`src/rtl/uart_rx_cfg.sv`:
```
// Configurable UART receiver: 16x oversampling, 3-sample majority vote, parity/framing/break
// detection, and a valid/ready holding register with a sticky overrun flag.
module uart_rx_cfg #(
   parameter int unsigned CLK_FREQ  = 50000000,
   parameter int unsigned BAUD_RATE = 115200,
   parameter int unsigned DATA_BITS = 8,
   parameter int unsigned PARITY    = 0,
   parameter int unsigned STOP_BITS = 1
) (
   input  logic                 clk,
   input  logic                 rst,
   input  logic                 rx,
   output logic [DATA_BITS-1:0] rx_data,
   output logic                 rx_valid,
   input  logic                 rx_ready,
   output logic                 parity_err,
   output logic                 frame_err,
   output logic                 break_det,
   output logic                 overrun,
   input  logic                 overrun_clr
);

   localparam int unsigned DIV_RAW = CLK_FREQ / (BAUD_RATE * 16);
   localparam int unsigned DIV     = (DIV_RAW == 0) ? 1 : DIV_RAW;
   localparam int unsigned DIV_W   = (DIV > 1) ? $clog2(DIV) : 1;

   localparam logic [2:0] StIdle    = 3'd0;
   localparam logic [2:0] StStart   = 3'd1;
   localparam logic [2:0] StData    = 3'd2;
   localparam logic [2:0] StPar     = 3'd3;
   localparam logic [2:0] StStop    = 3'd4;
   localparam logic [2:0] StBrkWait = 3'd5;

   logic [1:0]           r_sync;
   logic [2:0]           r_state;
   logic [DIV_W-1:0]     r_div;
   logic [3:0]           r_s;
   logic [1:0]           r_smp;
   logic [3:0]           r_bit_cnt;
   logic                 r_stop_cnt;
   logic [DATA_BITS-1:0] r_shift;
   logic                 r_par_bit;
   logic                 r_frame;
   logic                 r_brk_cand;
   logic [DATA_BITS-1:0] r_rx_data;
   logic                 r_valid;
   logic                 r_perr;
   logic                 r_ferr;
   logic                 r_brk;
   logic                 r_overrun;

   logic w_rx_s;
   logic w_tick;
   logic w_mid;
   logic w_end;
   logic w_vote;
   logic w_last_stop;
   logic w_done;
   logic w_brk;
   logic w_ferr;
   logic w_ones_odd;
   logic w_perr;

   assign w_rx_s      = r_sync[1];
   assign w_tick      = (r_state != StIdle) && (r_div == DIV_W'(DIV - 1));
   assign w_mid       = w_tick && (r_s == 4'd9);
   assign w_end       = w_tick && (r_s == 4'd15);
   assign w_vote      = (r_smp[0] & r_smp[1]) | (r_smp[0] & w_rx_s) | (r_smp[1] & w_rx_s);
   assign w_last_stop = (r_stop_cnt == 1'(STOP_BITS - 1));
   assign w_done      = (r_state == StStop) && w_mid && w_last_stop;
   // The first stop vote is live during stop bit 0 and folded into r_brk_cand afterwards.
   assign w_brk       = r_brk_cand & (r_stop_cnt | ~w_vote);
   assign w_ferr      = r_frame | ~w_vote | w_brk;
   assign w_ones_odd  = (^r_shift) ^ r_par_bit;
   assign w_perr      = (PARITY == 1) ? ~w_ones_odd : (PARITY == 2) ? w_ones_odd : 1'b0;

   always_ff @(posedge clk or negedge rst) begin
      if (!rst) r_sync <= 2'b11;
      else      r_sync <= {r_sync[0], rx};
   end

   always_ff @(posedge clk or negedge rst) begin
      if (!rst) begin
         r_div <= '0;
         r_s   <= '0;
         r_smp <= 2'b11;
      end else begin
         if (r_state == StIdle) begin
            r_div <= '0;
            r_s   <= '0;
         end else if (w_tick) begin
            r_div <= '0;
            r_s   <= r_s + 4'd1;
         end else begin
            r_div <= r_div + 1'b1;
         end
         if (w_tick && r_s == 4'd7) r_smp[0] <= w_rx_s;
         if (w_tick && r_s == 4'd8) r_smp[1] <= w_rx_s;
      end
   end

   always_ff @(posedge clk or negedge rst) begin
      if (!rst) begin
         r_state    <= StIdle;
         r_bit_cnt  <= '0;
         r_stop_cnt <= 1'b0;
         r_shift    <= '0;
         r_par_bit  <= 1'b0;
         r_frame    <= 1'b0;
         r_brk_cand <= 1'b0;
      end else begin
         unique case (r_state)
            StIdle: begin
               r_bit_cnt  <= '0;
               r_stop_cnt <= 1'b0;
               r_frame    <= 1'b0;
               r_brk_cand <= 1'b1;
               r_par_bit  <= 1'b0;
               if (!w_rx_s) r_state <= StStart;
            end
            StStart: begin
               if (w_mid && w_vote) r_state <= StIdle;
               else if (w_end)      r_state <= StData;
            end
            StData: begin
               if (w_mid) begin
                  r_shift <= {w_vote, r_shift[DATA_BITS-1:1]};
                  if (w_vote) r_brk_cand <= 1'b0;
               end
               if (w_end) begin
                  if (r_bit_cnt == 4'(DATA_BITS - 1)) r_state <= (PARITY != 0) ? StPar : StStop;
                  else r_bit_cnt <= r_bit_cnt + 4'd1;
               end
            end
            StPar: begin
               if (w_mid) begin
                  r_par_bit <= w_vote;
                  if (w_vote) r_brk_cand <= 1'b0;
               end
               if (w_end) r_state <= StStop;
            end
            StStop: begin
               if (w_mid) begin
                  if (!w_vote) r_frame <= 1'b1;
                  if (!r_stop_cnt) r_brk_cand <= r_brk_cand & ~w_vote;
                  // Finish mid-stop-bit so the next start edge is never missed.
                  if (w_last_stop) r_state <= w_brk ? StBrkWait : StIdle;
               end else if (w_end) begin
                  r_stop_cnt <= 1'b1;
               end
            end
            StBrkWait: begin
               if (w_rx_s) r_state <= StIdle;
            end
            default: r_state <= StIdle;
         endcase
      end
   end

   always_ff @(posedge clk or negedge rst) begin
      if (!rst) begin
         r_rx_data <= '0;
         r_valid   <= 1'b0;
         r_perr    <= 1'b0;
         r_ferr    <= 1'b0;
         r_brk     <= 1'b0;
         r_overrun <= 1'b0;
      end else begin
         if (w_done && (!r_valid || rx_ready)) begin
            r_rx_data <= w_brk ? '0 : r_shift;
            r_perr    <= w_perr;
            r_ferr    <= w_ferr;
            r_brk     <= w_brk;
            r_valid   <= 1'b1;
         end else if (r_valid && rx_ready) begin
            r_valid <= 1'b0;
         end
         if (w_done && r_valid && !rx_ready) r_overrun <= 1'b1;
         else if (overrun_clr)                r_overrun <= 1'b0;
      end
   end

   assign rx_data    = r_rx_data;
   assign rx_valid   = r_valid;
   assign parity_err = r_perr;
   assign frame_err  = r_ferr;
   assign break_det  = r_brk;
   assign overrun    = r_overrun;

endmodule
```
`config.mk`:
```
export PLATFORM = asap7
export DESIGN_NAME = uart_rx_cfg
export DESIGN_NICKNAME = d
export VERILOG_FILES = /design/src/rtl/uart_rx_cfg.sv
export SDC_FILE = /design/constraint.sdc
export NUM_CORES = 1
export LEC_CHECK = 0
export ABC_AREA = 1
export BUFFER_PORTS_ARGS = -buffer_cell BUFx2_ASAP7_75t_R
export CAP_MARGIN = 20
export CORE_MARGIN = 0.75
export CORE_UTILIZATION = 60
export CORNER = WC
export CTS_CLUSTER_DIAMETER = 50
export DETAILED_ROUTE_END_ITERATION = 6
export MAX_ROUTING_LAYER = M5
export PLACE_DENSITY = 0.92
export SLEW_MARGIN = 20
export SYNTH_ARGS = -nofsm -noshare
export SYNTH_HDL_FRONTEND = slang
export SYNTH_SLANG_ARGS = --single-unit
```
`constraint.sdc`:
```
# times in ps, capacitances in fF
create_clock -name clk -period 590 [get_ports clk]
set_clock_uncertainty 20 [all_clocks]
set_input_delay 0 -clock clk [delete_from_list [all_inputs] [get_ports clk]]
set_output_delay 0 -clock clk [all_outputs]
set_load 2 [all_outputs]
```
[Yosys cells after proc, flatten, opt, wreduce, memory -nomap -nowiden]
Index checks and enable logic that the tools add are counted.
Storage, ports and cells
  input port bits: 5
  logic and storage cells: 120
  flip-flop bits (word level): 43
  output and inout bits: 13
Operators by class
  equality and inequality tests: 25
  reductions and logical operators: 30
  multiplexer cells: 34
  bitwise logic cells: 12
  add/sub/neg operators: 3
Operators with widths (count)
  two-way mux 3 bit: 10
  inequality test 2 bit (second input constant): 11
  case mux 3 bit (6 select lines): 1
  two-way mux 4 bit: 4
  equality test 4 bit (second input constant): 3
  logical AND 1 bit: 12
  two-way mux 1 bit: 12
  two-way mux 5 bit: 2
  nonzero test 2 bit: 5
  AND reduction 3 bit: 3
  adder 4 x 1 -> 4 bit (second input constant): 2
  equality test 4 x 3 -> 1 bit (second input constant): 2
  two-way mux 8 bit: 1
  case mux 4 bit (2 select lines): 1
  AND reduction 8 bit: 1
  equality test 3 x 2 -> 1 bit (second input constant): 2
  equality test 3 bit (second input constant): 2
  nonzero test 3 bit: 2
  adder 5 x 1 -> 5 bit (second input constant): 1
  AND 1 bit: 5
  equality test 5 bit (second input constant): 1
  bitwise OR 1 bit: 5
  AND reduction 5 bit: 1
  inequality test 2 x 1 -> 1 bit (second input constant): 2
  other kinds (10): 13

[Depth between registers and ports, before layout]
Gate-level depths: netlist of run 1.
  word-level depth: 10
  depth in mapped cells: 10
  depth with buffers taken out: 10

[Worst setup path before layout of run 1]
Ideal clock, no wire load.
  path type: register to register
  from: register r_div[0]
  to: register r_brk (netlist: break_det)
  arrival: 401.0 ps
  stages on the path, launching flop included: 10
  buffers on the path: 1
  slack: 130.4 ps
  period minus slack after synthesis: 459.6 ps
  data required time: 531.3 ps
  cells stage by stage: DFFASRHQNx1 > INVx1 > NOR3x1 > NAND3x2 > NOR2x2 > AND3x4 > NAND2x2 > BUFx12f > NAND2x1 > OAI21x1
On the way
  longest elaborated chain between the ends: 6
RTL lines
  from (decl): RTL line 36  | logic [DIV_W-1:0] r_div;
  from (signal assigned): RTL line 95  | r_div <= r_div + 1'b1;
  equality test 5 bit: RTL line 65  | assign w_tick = (r_state != StIdle) && (r_div == DIV_W'(DIV - 1));
  logical AND 1 bit: RTL line 65
  logical AND 1 bit: RTL line 66  | assign w_mid = w_tick && (r_s == 4'd9);
  logical AND 1 bit (2 in series): RTL line 70  | assign w_done = (r_state == StStop) && w_mid && w_last_stop;
  logical AND 1 bit: RTL line 169  | if (w_done && (!r_valid || rx_ready)) begin
  to (signal assigned): RTL line 173  | r_brk <= w_brk;
  to (decl): RTL line 49  | logic r_brk;
No other way between the ends.
A chain may end at the register's enable or synchronous reset.

[Worst setup path after layout of run 1]
  from: register r_state[1]
  to: register r_rx_data[5] (netlist: rx_data[5])
On the way
  longest elaborated chain between the ends: 6
RTL lines
  from (decl): RTL line 35  | logic [2:0] r_state;
  from (signal assigned): RTL line 104  | r_state <= StIdle;
  from (signal assigned): RTL line 119  | if (!w_rx_s) r_state <= StStart;
  from (signal assigned): RTL line 122  | if (w_mid && w_vote) r_state <= StIdle;
  nonzero test 3 bit: RTL line 65
  logical AND 1 bit: RTL line 65
  logical AND 1 bit: RTL line 66
  logical AND 1 bit * (2 in series): RTL line 70
  logical AND 1 bit *: RTL line 169
  to (signal assigned): RTL line 170  | r_rx_data <= w_brk ? '0 : r_shift;
  to (decl): RTL line 45  | logic [DATA_BITS-1:0] r_rx_data;
Every way passes the cells marked *; elsewhere a longest branch is shown, timed or not.

==> reports/results.ini, run 1 <==
[status]
status=completed

[sta]
tns_ps=0
hold_viol_final=0
period_share=0.8802
setup-violations-final=0
fin_ws_ps=70.67
tightest_slew_ps=187.6
rsz0062_at_grt=false
max_freq_ghz=1.926
slew_violations=0
relSlewSlack=0.4137
fin_crit_ps=519.3
hold_slack_ps=8.344

[route]
num_vias=2223
wire_per_inst_um=1.342
ant_nets=0
via_per_inst=5.715
drc=0
firstDrtPassIters=4
drt-initial-drc-count=35
routed_wl_um=522

[critical_path]
worstPathMaxFanout=21
critPathTopFamily=simple AND/OR/NAND/NOR gates
timing.critical_path.mode_cell=NAND3x2
crit_chain=NAND3x2 -> NAND3x2 -> NOR2x2 -> AND3x4 -> NAND2x2 -> NAND2x1 -> OAI21x1
required_ps=620
crit_path_end_kind=flop
worst_ep_arrival_time_ps=549
cp_slowest_cell=DFFASRHQNx1
criticalPathCategory=reg -> reg
cp.buffers_inverters=0
startpoint_type=flop
crit_path_max_incr_delay_ps=140

[floorplanning]
die_w_um=9.165
fp.dieH_um=9.165
coreArea_sq_um=57.56
rows=28
start_util=0.6125
pin_count=18
dieArea_sq_um=84.00

[power_and_ir_drop]
intPower_uw=59.12
peakVddDrop_mv=0.8758
p_sw_uw=25.15
clkPwrFrac=0.456
switching_share=0.2969
power.share.combinational=0.069
pwr-share-seq=0.475
total_power_uw=84.72
cellPowerDensity_nw_per_um2=2052
p_leak_nw=450.0

[final_layout]
stdcell_count=389
multi_input_area_sq_um=15.89
area_growth_pct=17.12
antenna_cells=0
final_area_sq_um=41.29
seqCellArea_sq_um=16.30
fin_nets=337
postLayoutCoreUtil=0.7173
fillers=293
drive_gt1_frac=0.2132

[cts]
clockRootBuffer=BUFx2
clk_pin_slew_worst_paths_ps=60
clock_latency_ps=81
cts_made_buffers=5
clock_path_buffers=2
cts_setup_buffers=0
clkSinkCount=43
cts_tree=built
htreeDepth=2

[synthesis]
synth_cells=254
ys_seq_area_frac=0.4624
synth_area_per_cell_sq_um=0.1388
yosysUniqueCellTypes=29
yosys_warnings=1
synthDominantCellAreaShare=0.4624
synth.area.top_cells=DFFASRHQNx1 (46%), OAI21x1 (9.6%), NAND2x1 (8.7%)
syn_area_sq_um=35.25
yosys.area.top_type=DFFASRHQNx1
yosys_register_bits=43

[worst_hold_path]
worstHoldPathType=in -> reg

[placement]
io_buffers=16
hpwlAfterDp_um=404.9
dpl.cell_count=364
place_area_sq_um=39.23
pre_cts_slack_ps=81.49
gp_congestion=0.5592

[global_routing]
grt_pass1_wl_um=940
grt_overflow=0
grt_max_degree=27
grt_pass1_vias=2181
grt_use_total=0.1094

[run]
cap_viol_max_count=0

final timing paths:
path	from	endpoint	slack (ps)	depth (start not counted)
worst max register to register	r_state[1]	rx_data[5]	71	7
worst max-delay path	r_state[1]	rx_data[5]	71	7
worst min register to register	r_sync[0]	r_sync[1]	47	1
max in group asynchronous	rst	r_sync[1]	454	6
min in group asynchronous	rst	r_state[2]	10	5
worst min-delay path	rx_ready	rx_valid	8	7
tightest hold or removal path: cells and delay by family:
| family | cells | cell delay [ps] |
|---|---|---|
| buffers and inverters | 5 | 114 |
| and+or+nand+nor | 2 | 29 |
kinds of logic (layout without fill, tap and decap cells):
kind of cell,after synthesis,count (layout),share of synthesized area
flip-flops,43,43,0.4624
adder cells (fa/ha/maj),1,1,0.003722
AO/OA/AOI/OAI,63,63,0.1935
buffers and inverters,55,92,0.08437
other,2,44,0.002481
AND/OR/NAND/NOR,90,90,0.2535
power groups by stage:
stage / combinational (mW) / sequential [mW] / clock, mW
2_1_floorplan: 0.00270 / 0.0417 / 0
3_5_place_dp: 0.00441 / 0.0417 / 0
3_3_place_gp: 0.00438 / 0.0417 / 0
6_report: 0.00580 / 0.0403 / 0.0386
4_1_cts: 0.00570 / 0.0403 / 0.0389
5_1_grt: 0.00638 / 0.0403 / 0.0412
placed cells by master (no fill, tap or decap):
cell / count
OR4x1: 1
NOR2x2: 1
OR2x2: 6
OA21x2: 5
TIEHIx1: 43
BUFx2: 41
NAND3x2: 2
TIELOx1: 1
AND2x4: 1
BUFx8: 1
AOI21x1: 10
OA211x2: 1
INVx3: 1
NOR2x1: 20
NOR3x1: 2
BUFx10: 1
AO32x1: 1
NAND2x1: 35
OAI21x1: 29
AND2x2: 7
NAND2x2: 2
AO22x1: 1
AO21x1: 16
AND3x1: 10
DFFASRHQNx1: 43
AND3x4: 1
INVx1: 48
NAND3x1: 2
MAJx2: 1
registers in the layout, summed over array words and instances, names as in the netlist:
name / cells
r_sync: 2
r_bit_cnt: 4
r_state: 3
rx_data: 8
r_frame: 1
frame_err: 1
r_s: 4
rx_valid: 1
overrun: 1
break_det: 1
r_brk_cand: 1
r_smp: 2
r_stop_cnt: 1
r_shift: 8
r_div: 5
repair_timing:
action	in CTS	in global routing
endpoints found under the hold margin	20	0
hold buffers	17	0
gates resized for setup	0	0
setup endpoints to repair	0	0
metal layers:
metal	up-vias	global-route usage	routed length [um]
M7	-	-	0
M6	0	-	0
M5	0	0.02261	11
M4	11	0.02397	34
M3	68	0.1834	287
M2	1243	0.1768	188
M1	901	-	-
synth_stat cells (all sizes together):
| cell | count |
|---|---|
| NOR3 | 2 |
| OA211 | 1 |
| NAND2 | 37 |
| TIELO | 1 |
| TIEHI | 1 |
| AO22 | 1 |
| AOI21 | 10 |
| AO21 | 16 |
| NAND3 | 4 |
| AO32 | 1 |
| NOR2 | 21 |
| MAJ | 1 |
| AND3 | 11 |
| OR2 | 6 |
| INV | 48 |
| OAI21 | 29 |
| OA21 | 5 |
| BUF | 7 |
| AND2 | 8 |
| DFFASRHQN | 43 |
| OR4 | 1 |
final cells by class:
type / instances / share of cell area
Tap cell: 56 / 0.03955
Inverter: 48 / 0.05085
Sequential cell: 43 / 0.3948
Timing Repair Buffer: 36 / 0.06356
Clock buffer: 7 / 0.01801
Multi-Input combinational cell: 154 / 0.3849
Clock inverter: 1 / 0.001766
Tie cell: 44 / 0.04661
Power figures use the tool's default switching activity.
==> run 2, diff against run 1 <==
REMOVE_ABC_BUFFERS = 1   (was unset)
==> run 2 against run 1 <==
Sequential cell count did not move. Total power fell by 6.0%. Sequential share of layout area rose by 0.084 points. First-iteration DRC count fell by 5.7%. Clock power fell by 13%. Sequential power barely moved.
==> reports/results.ini, run 2 (same netlist as run 1, synthesis figures left out) <==
[power_and_ir_drop]
clkPwrFrac=0.421  ; -0.035
power.share.combinational=0.074  ; +0.005
total_power_uw=79.66  ; -6.0%
pwr-share-seq=0.506  ; +0.031
cellPowerDensity_nw_per_um2=1933  ; -5.8%
p_sw_uw=28.06  ; +12%
p_leak_nw=447.9  ; -0.47%
switching_share=0.3522  ; +0.05535
intPower_uw=51.15  ; -13%
peakVddDrop_mv=0.6093  ; -30%

[final_layout]
final_common_cell=INVx1
layout_common_cells=INVx1 (48), DFFASRHQNx1 (43), TIEHIx1 (43)
fillers=272  ; -7.2%
drive_gt1_frac=0.2156  ; +0.002356
antenna_cells=0  ; unchanged
postLayoutCoreUtil=0.7158  ; -0.001520
area_growth_pct=16.87
fin_nets=338  ; +0.30%
final_area_sq_um=41.20  ; -0.21%

[route]
via_per_inst=5.872  ; +2.7%
drc=0  ; unchanged
routed_wl_um=549  ; +5.2%
wire_per_inst_um=1.408  ; +4.9%
ant_nets=0  ; unchanged
drt-initial-drc-count=33  ; -5.7%
firstDrtPassIters=4  ; unchanged
num_vias=2290  ; +3.0%

[critical_path]
crit_path_max_incr_delay_ps=126  ; -14 ps
crit_path_end_kind=flop
critPathTopFamily=simple AND/OR/NAND/NOR gates
worstPathMaxFanout=21  ; unchanged
worst_ep_arrival_time_ps=584  ; +35 ps
ff2ff_path_depth=8  ; +1
criticalPathCategory=reg -> reg
cp.buffers_inverters=1  ; +1
crit_path_start=r_div[0]
cp.depth=8  ; +1
cp_slowest_cell=DFFASRHQNx1
startpoint_type=flop
required_ps=623  ; +4 ps
r2r_start=r_div[0]
crit_chain=INVx1 -> NOR3x1 -> NAND3x2 -> NOR2x2 -> AND3x4 -> NAND2x2 -> NAND2x1 -> OAI21x1

[sta]
hold_viol_final=0  ; unchanged
tns_ps=0  ; unchanged
fin_crit_ps=550.3  ; +30.97 ps
tightest_slew_ps=190.9  ; +3.234 ps
setup-violations-final=0  ; unchanged
rsz0062_at_grt=false
max_freq_ghz=1.817  ; -5.6%
hold_slack_ps=6.818  ; -1.526 ps
relSlewSlack=0.4036  ; -0.01011
period_share=0.9327  ; +0.05249
slew_violations=0  ; unchanged

[floorplanning]
fp.dieH_um=9.165  ; unchanged
rows=28  ; unchanged
coreArea_sq_um=57.56  ; unchanged
pin_count=18  ; unchanged
die_w_um=9.165  ; unchanged
start_util=0.6125  ; unchanged
dieArea_sq_um=84.00  ; unchanged

[placement]
gp_congestion=0.5730  ; +2.5%
place_area_sq_um=39.23  ; unchanged
io_buffers=16  ; unchanged
hpwlAfterDp_um=419.4  ; +3.6%

[cts]
cts_made_buffers=5  ; unchanged
clock_latency_ps=85  ; +4 ps
clk_pin_slew_worst_paths_ps=68  ; +7 ps
ctsResizeCount=0  ; unchanged
cts_tree=built
htreeDepth=2  ; unchanged
clock_path_buffers=2  ; unchanged
clockRootBuffer=BUFx2
clkSinkCount=43  ; unchanged

[run]
cap_viol_max_count=0  ; unchanged

[global_routing]
grt_pass1_vias=2286  ; +4.8%
grt_use_total=0.1127  ; +0.003326
grt_overflow=0  ; unchanged
grt_pass1_wl_um=949  ; +0.96%
grt_max_degree=26  ; -3.7%

[worst_hold_path]
worstHoldPathType=in -> async

[status]
status=completed

==> run 2: worst reg2reg max path, stage delays in order (launching register included) <==
cell,delay (ps)
DFFASRHQNx1,126
INVx1,40
NOR3x1,37
NAND3x2,44
NOR2x2,47
AND3x4,53
NAND2x2,87
NAND2x1,44
OAI21x1,20
==> run 2: final timing paths <==
path | end | slack (ps)
worst max-delay path | rx_data[3] | 40
worst min-delay path | r_shift[2] | 7
worst max register to register | rx_data[3] | 40
worst min register to register | r_sync[1] | 47
max in group asynchronous | r_smp[1] | 445
min in group clk | overrun | 17
==> run 2: power groups by stage <==
stage	combinational [mW]	clock, mW	sequential [mW]
after detailed placement	0.00444	0	0.0417
after floorplan	0.00258	0	0.0417
after global routing	0.00634	0.0364	0.0403
after CTS	0.00573	0.0342	0.0403
final	0.00586	0.0335	0.0403
after global placement	0.00442	0	0.0417
==> run 2: per-layer routing <==
layer	global-route usage	vias up	routed length (um)
M7	-	-	0
M6	-	0	0
M5	0.02312	0	12
M4	0.02637	16	39
M3	0.2000	109	312
M2	0.1674	1262	185
M1	-	903	-
==> run 2: timing repair <==
item                                   4_1_cts  5_1_grt
hold buffers                                18        0
setup buffers                                0        0
endpoints found under the hold margin       21        0
setup endpoints to repair                    0        0
==> run 2: per-stage QoR <==
| stage | setup WS, ps | std cells |
|---|---|---|
| floorplan | 85.49 | 289 |
| global placement | 65.92 | 364 |
| detailed placement | 50.83 | 364 |
| CTS | 38.46 | 390 |
| global route | 14.77 | 390 |
| finish | 39.70 | 390 |
==> run 2: cell type report <==
type,count,area (sq um),share of cell area
Tie cell,44,1.925,0.04671
Timing Repair Buffer,37,2.697,0.06546
Clock inverter,3,0.2916,0.007077
Multi-Input combinational cell,154,15.89,0.3857
Sequential cell,43,16.30,0.3956
Tap cell,56,1.633,0.03963
Inverter,48,2.100,0.05096
Clock buffer,5,0.3645,0.008846
==> run 3, diff against run 2 <==
ABC_AREA = unset   (was 1)
CORE_UTILIZATION = 63   (was 60)
PLACE_DENSITY = 0.95   (was 0.92)
clock period = 650 ps   (was 590 ps; I/O delays follow)
==> run 3 against run 2 <==
Clock power about the same. First-iteration DRC count up 39%. Hold slack worse by 7.1 ps. Critical endpoint is now r_bit_cnt[1]. Clock-buffer cell count up 1. Critical path depth down 2. Maximum frequency down 4.0%. The run now ends with negative hold slack unresolved. Core utilization up 5.2 points. Global-route usage up 0.82 points. Non-clock buffer count down 2. Cell count down 11%. Area after synthesis down 7.8%.
==> reports/results.ini, run 3 <==
[cts]
clock_path_buffers=2  ; unchanged
clock_latency_ps=84  ; about the same
clockRootBuffer=BUFx2
clkSinkCount=43  ; unchanged
cts_tree=built
htreeDepth=2  ; unchanged
cts_setup_buffers=0  ; unchanged
cts_made_buffers=5  ; unchanged
clk_pin_slew_worst_paths_ps=65  ; -3 ps

[floorplanning]
pin_count=18  ; unchanged
fp.dieH_um=8.682  ; -5.3%
dieArea_sq_um=75.38  ; -10%
start_util=0.6495  ; +0.03702
rows=26  ; -7.1%
die_w_um=8.682  ; -5.3%
coreArea_sq_um=50.04  ; -13%

[synthesis]
ys_seq_area_frac=0.5016  ; +0.03920
syn_area_sq_um=32.50  ; -7.8%
netlist_top_cells_count=DFFASRHQNx1 (43), INVx1 (28), NAND2x1 (16)
yosys_warnings=1  ; unchanged
synth_xor_area_frac=0.01480  ; +0.01480
synth_cells=220  ; -13%
yosys_register_bits=43  ; unchanged
yosysUniqueCellTypes=29  ; unchanged
synthSimpleGateAreaFrac=0.2319  ; -0.02157
synth-main-ff-cell=DFFASRHQNx1
synth_most_common_cell=DFFASRHQNx1
async_reset_ff_frac=1.000  ; unchanged
synthDominantCellAreaShare=0.5016  ; +0.03920
synth_area_per_cell_sq_um=0.1477  ; +6.4%
synth_compound_area_frac=0.1889  ; -0.004674
synth.area.top_cells=DFFASRHQNx1 (50%), AOI21x1 (5.4%), NAND2x1 (4.3%)
yosys.area.top_type=DFFASRHQNx1
synth-adder-area-share=0  ; -0.003722
synth_comb_area_leader=simple AND/OR/NAND/NOR gates

[global_routing]
grt_pass1_vias=2149  ; -6.0%
grt_pass1_wl_um=919  ; -3.2%
grt_overflow=0  ; unchanged
grt_max_degree=24  ; -7.7%
grt_use_total=0.1209  ; +0.008185

[route]
routed_wl_um=537  ; -2.2%
num_vias=2229  ; -2.7%
ant_nets=0  ; unchanged
firstDrtPassIters=3  ; -1
drt-initial-drc-count=46  ; +39%
via_per_inst=6.424  ; +9.4%
drc=0  ; unchanged
wire_per_inst_um=1.548  ; +9.9%

[sta]
hold_slack_ps=-0.2643  ; -7.082 ps
slew_violations=0  ; unchanged
tightest_slew_ps=220.0  ; +29.16 ps
relSlewSlack=0.3125  ; -0.09112
hold_viol_final=3  ; +3
period_share=0.8822  ; -0.05046
max_freq_ghz=1.744  ; -4.0%
fin_crit_ps=573.5  ; +23.16 ps
setup-violations-final=0  ; unchanged
rsz0062_at_grt=false
tns_ps=0  ; unchanged

[final_layout]
area_growth_pct=18.21
multi_input_area_sq_um=14.16  ; -11%
seqCellArea_sq_um=16.30  ; unchanged
final_area_sq_um=38.42  ; -6.8%
drive_gt1_frac=0.2746  ; +0.05901
antenna_cells=0  ; unchanged
fillers=234  ; -14%
fin_nets=299  ; -12%
layout_common_cells=DFFASRHQNx1 (43), TIEHIx1 (43), BUFx2 (40)

[power_and_ir_drop]
peakVddDrop_mv=0.6016  ; -1.3%
p_leak_nw=420.3  ; -6.1%
cellPowerDensity_nw_per_um2=2047  ; +5.9%

[placement]
place_area_sq_um=36.44  ; -7.1%
hpwlAfterDp_um=393  ; -6.3%
gp_congestion=0.5693  ; -0.65%
io_buffers=16  ; unchanged

[critical_path]
crit_path_end_kind=flop
ff2ff_setup_slack_ps=77  ; +37 ps
r2r_start=r_div[1]
required_ps=688  ; +64 ps
startpoint_type=flop
crit_chain=OR2x2 -> OR5x1 -> OR5x2 -> AOI21x1 -> AND3x1 -> OA21x2
cp_slowest_cell=DFFASRHQNx1
crit_path_start=r_div[1]
worst_ep_arrival_time_ps=611  ; +28 ps
criticalPathCategory=reg -> reg
worstPathMaxFanout=6  ; -71%
crit_path_max_incr_delay_ps=134  ; +8 ps

[status]
status=finished, violations left
violations=negative hold slack

[run]
cap_viol_max_count=0  ; unchanged

[worst_hold_path]
worstHoldPathType=in -> async

## run 3: cell count changes after synthesis, moves of 11 or more
cell | previous run | this run
INVx1 | 48 | 28
NAND2x1 | 35 | 16
NOR2x1 | 20 | 9
OAI21x1 | 29 | 5
## run 3: logic make-up (layout without fill, tap and decap cells)
family          Yosys count  in the layout
flops                    43             43
buf+inv                  38             71
xor+xnor                  3              3
other cells               2             44
simple gates             82             82
compound gates           52             52
## run 3: power breakdown
part / internal [mW] / leakage (nW) / switching, mW / total (mW)
registers: 0.0405 / 98.2 / 0.000231 / 0.0408
logic: 0.00125 / 310 / 0.00305 / 0.00460
clock network: 0.0127 / 11.8 / 0.0205 / 0.0332
## run 3: final timing paths
path                           endpoint  cells past startpoint
setup / recovery           r_bit_cnt[1]                      6
hold / removal               r_shift[5]                      5
setup reg to reg           r_bit_cnt[1]                      6
hold reg to reg               r_sync[1]                      1
max in group asynchronous      r_smp[1]                      6
min in group clk               rx_valid                      6
## run 3: final cells by class
class / instances / share of cell area
Clock buffer: 6 / 0.01480
Inverter: 28 / 0.03188
Clock inverter: 2 / 0.004554
Sequential cell: 43 / 0.4243
Timing Repair Buffer: 35 / 0.06641
Tap cell: 52 / 0.03947
Tie cell: 44 / 0.05009
Multi-Input combinational cell: 137 / 0.3685
## run 3: layer usage
layer | vias to the layer above | part of all wire | wire length [um] | global-route usage
M7 | - | 0 | 0 | -
M6 | 0 | 0 | 0 | -
M5 | 0 | 0.017 | 9 | 0.02330
M4 | 16 | 0.093 | 50 | 0.02271
M3 | 125 | 0.54 | 291 | 0.2075
M2 | 1235 | 0.35 | 186 | 0.1955
M1 | 853 | - | - | -
## run 3: timing repair
action / CTS / global route
hold endpoints to repair: 26 / 0
endpoints found under the setup margin: 0 / 0
hold buffers: 17 / 0
gates resized for setup: 0 / 0
## run 3: through the flow
step	instances	utilization	setup WS, ps	power [mW]
floorplan	252	-	107.6	0.04393
global placement	322	0.7281	95.05	0.04553
detailed placement	322	0.7281	87.44	0.04557
CTS	347	0.7678	76.99	0.07844
global route	347	0.7678	67.29	0.08112
finish	347	0.7678	76.54	0.07864
## run 3: critical path, delay by kind of cell, from the launching register on
family | cells | cell delay, ps
and+or+nand+nor | 4 | 310
DFF | 1 | 134
AOI/OAI and AO/OA | 2 | 85
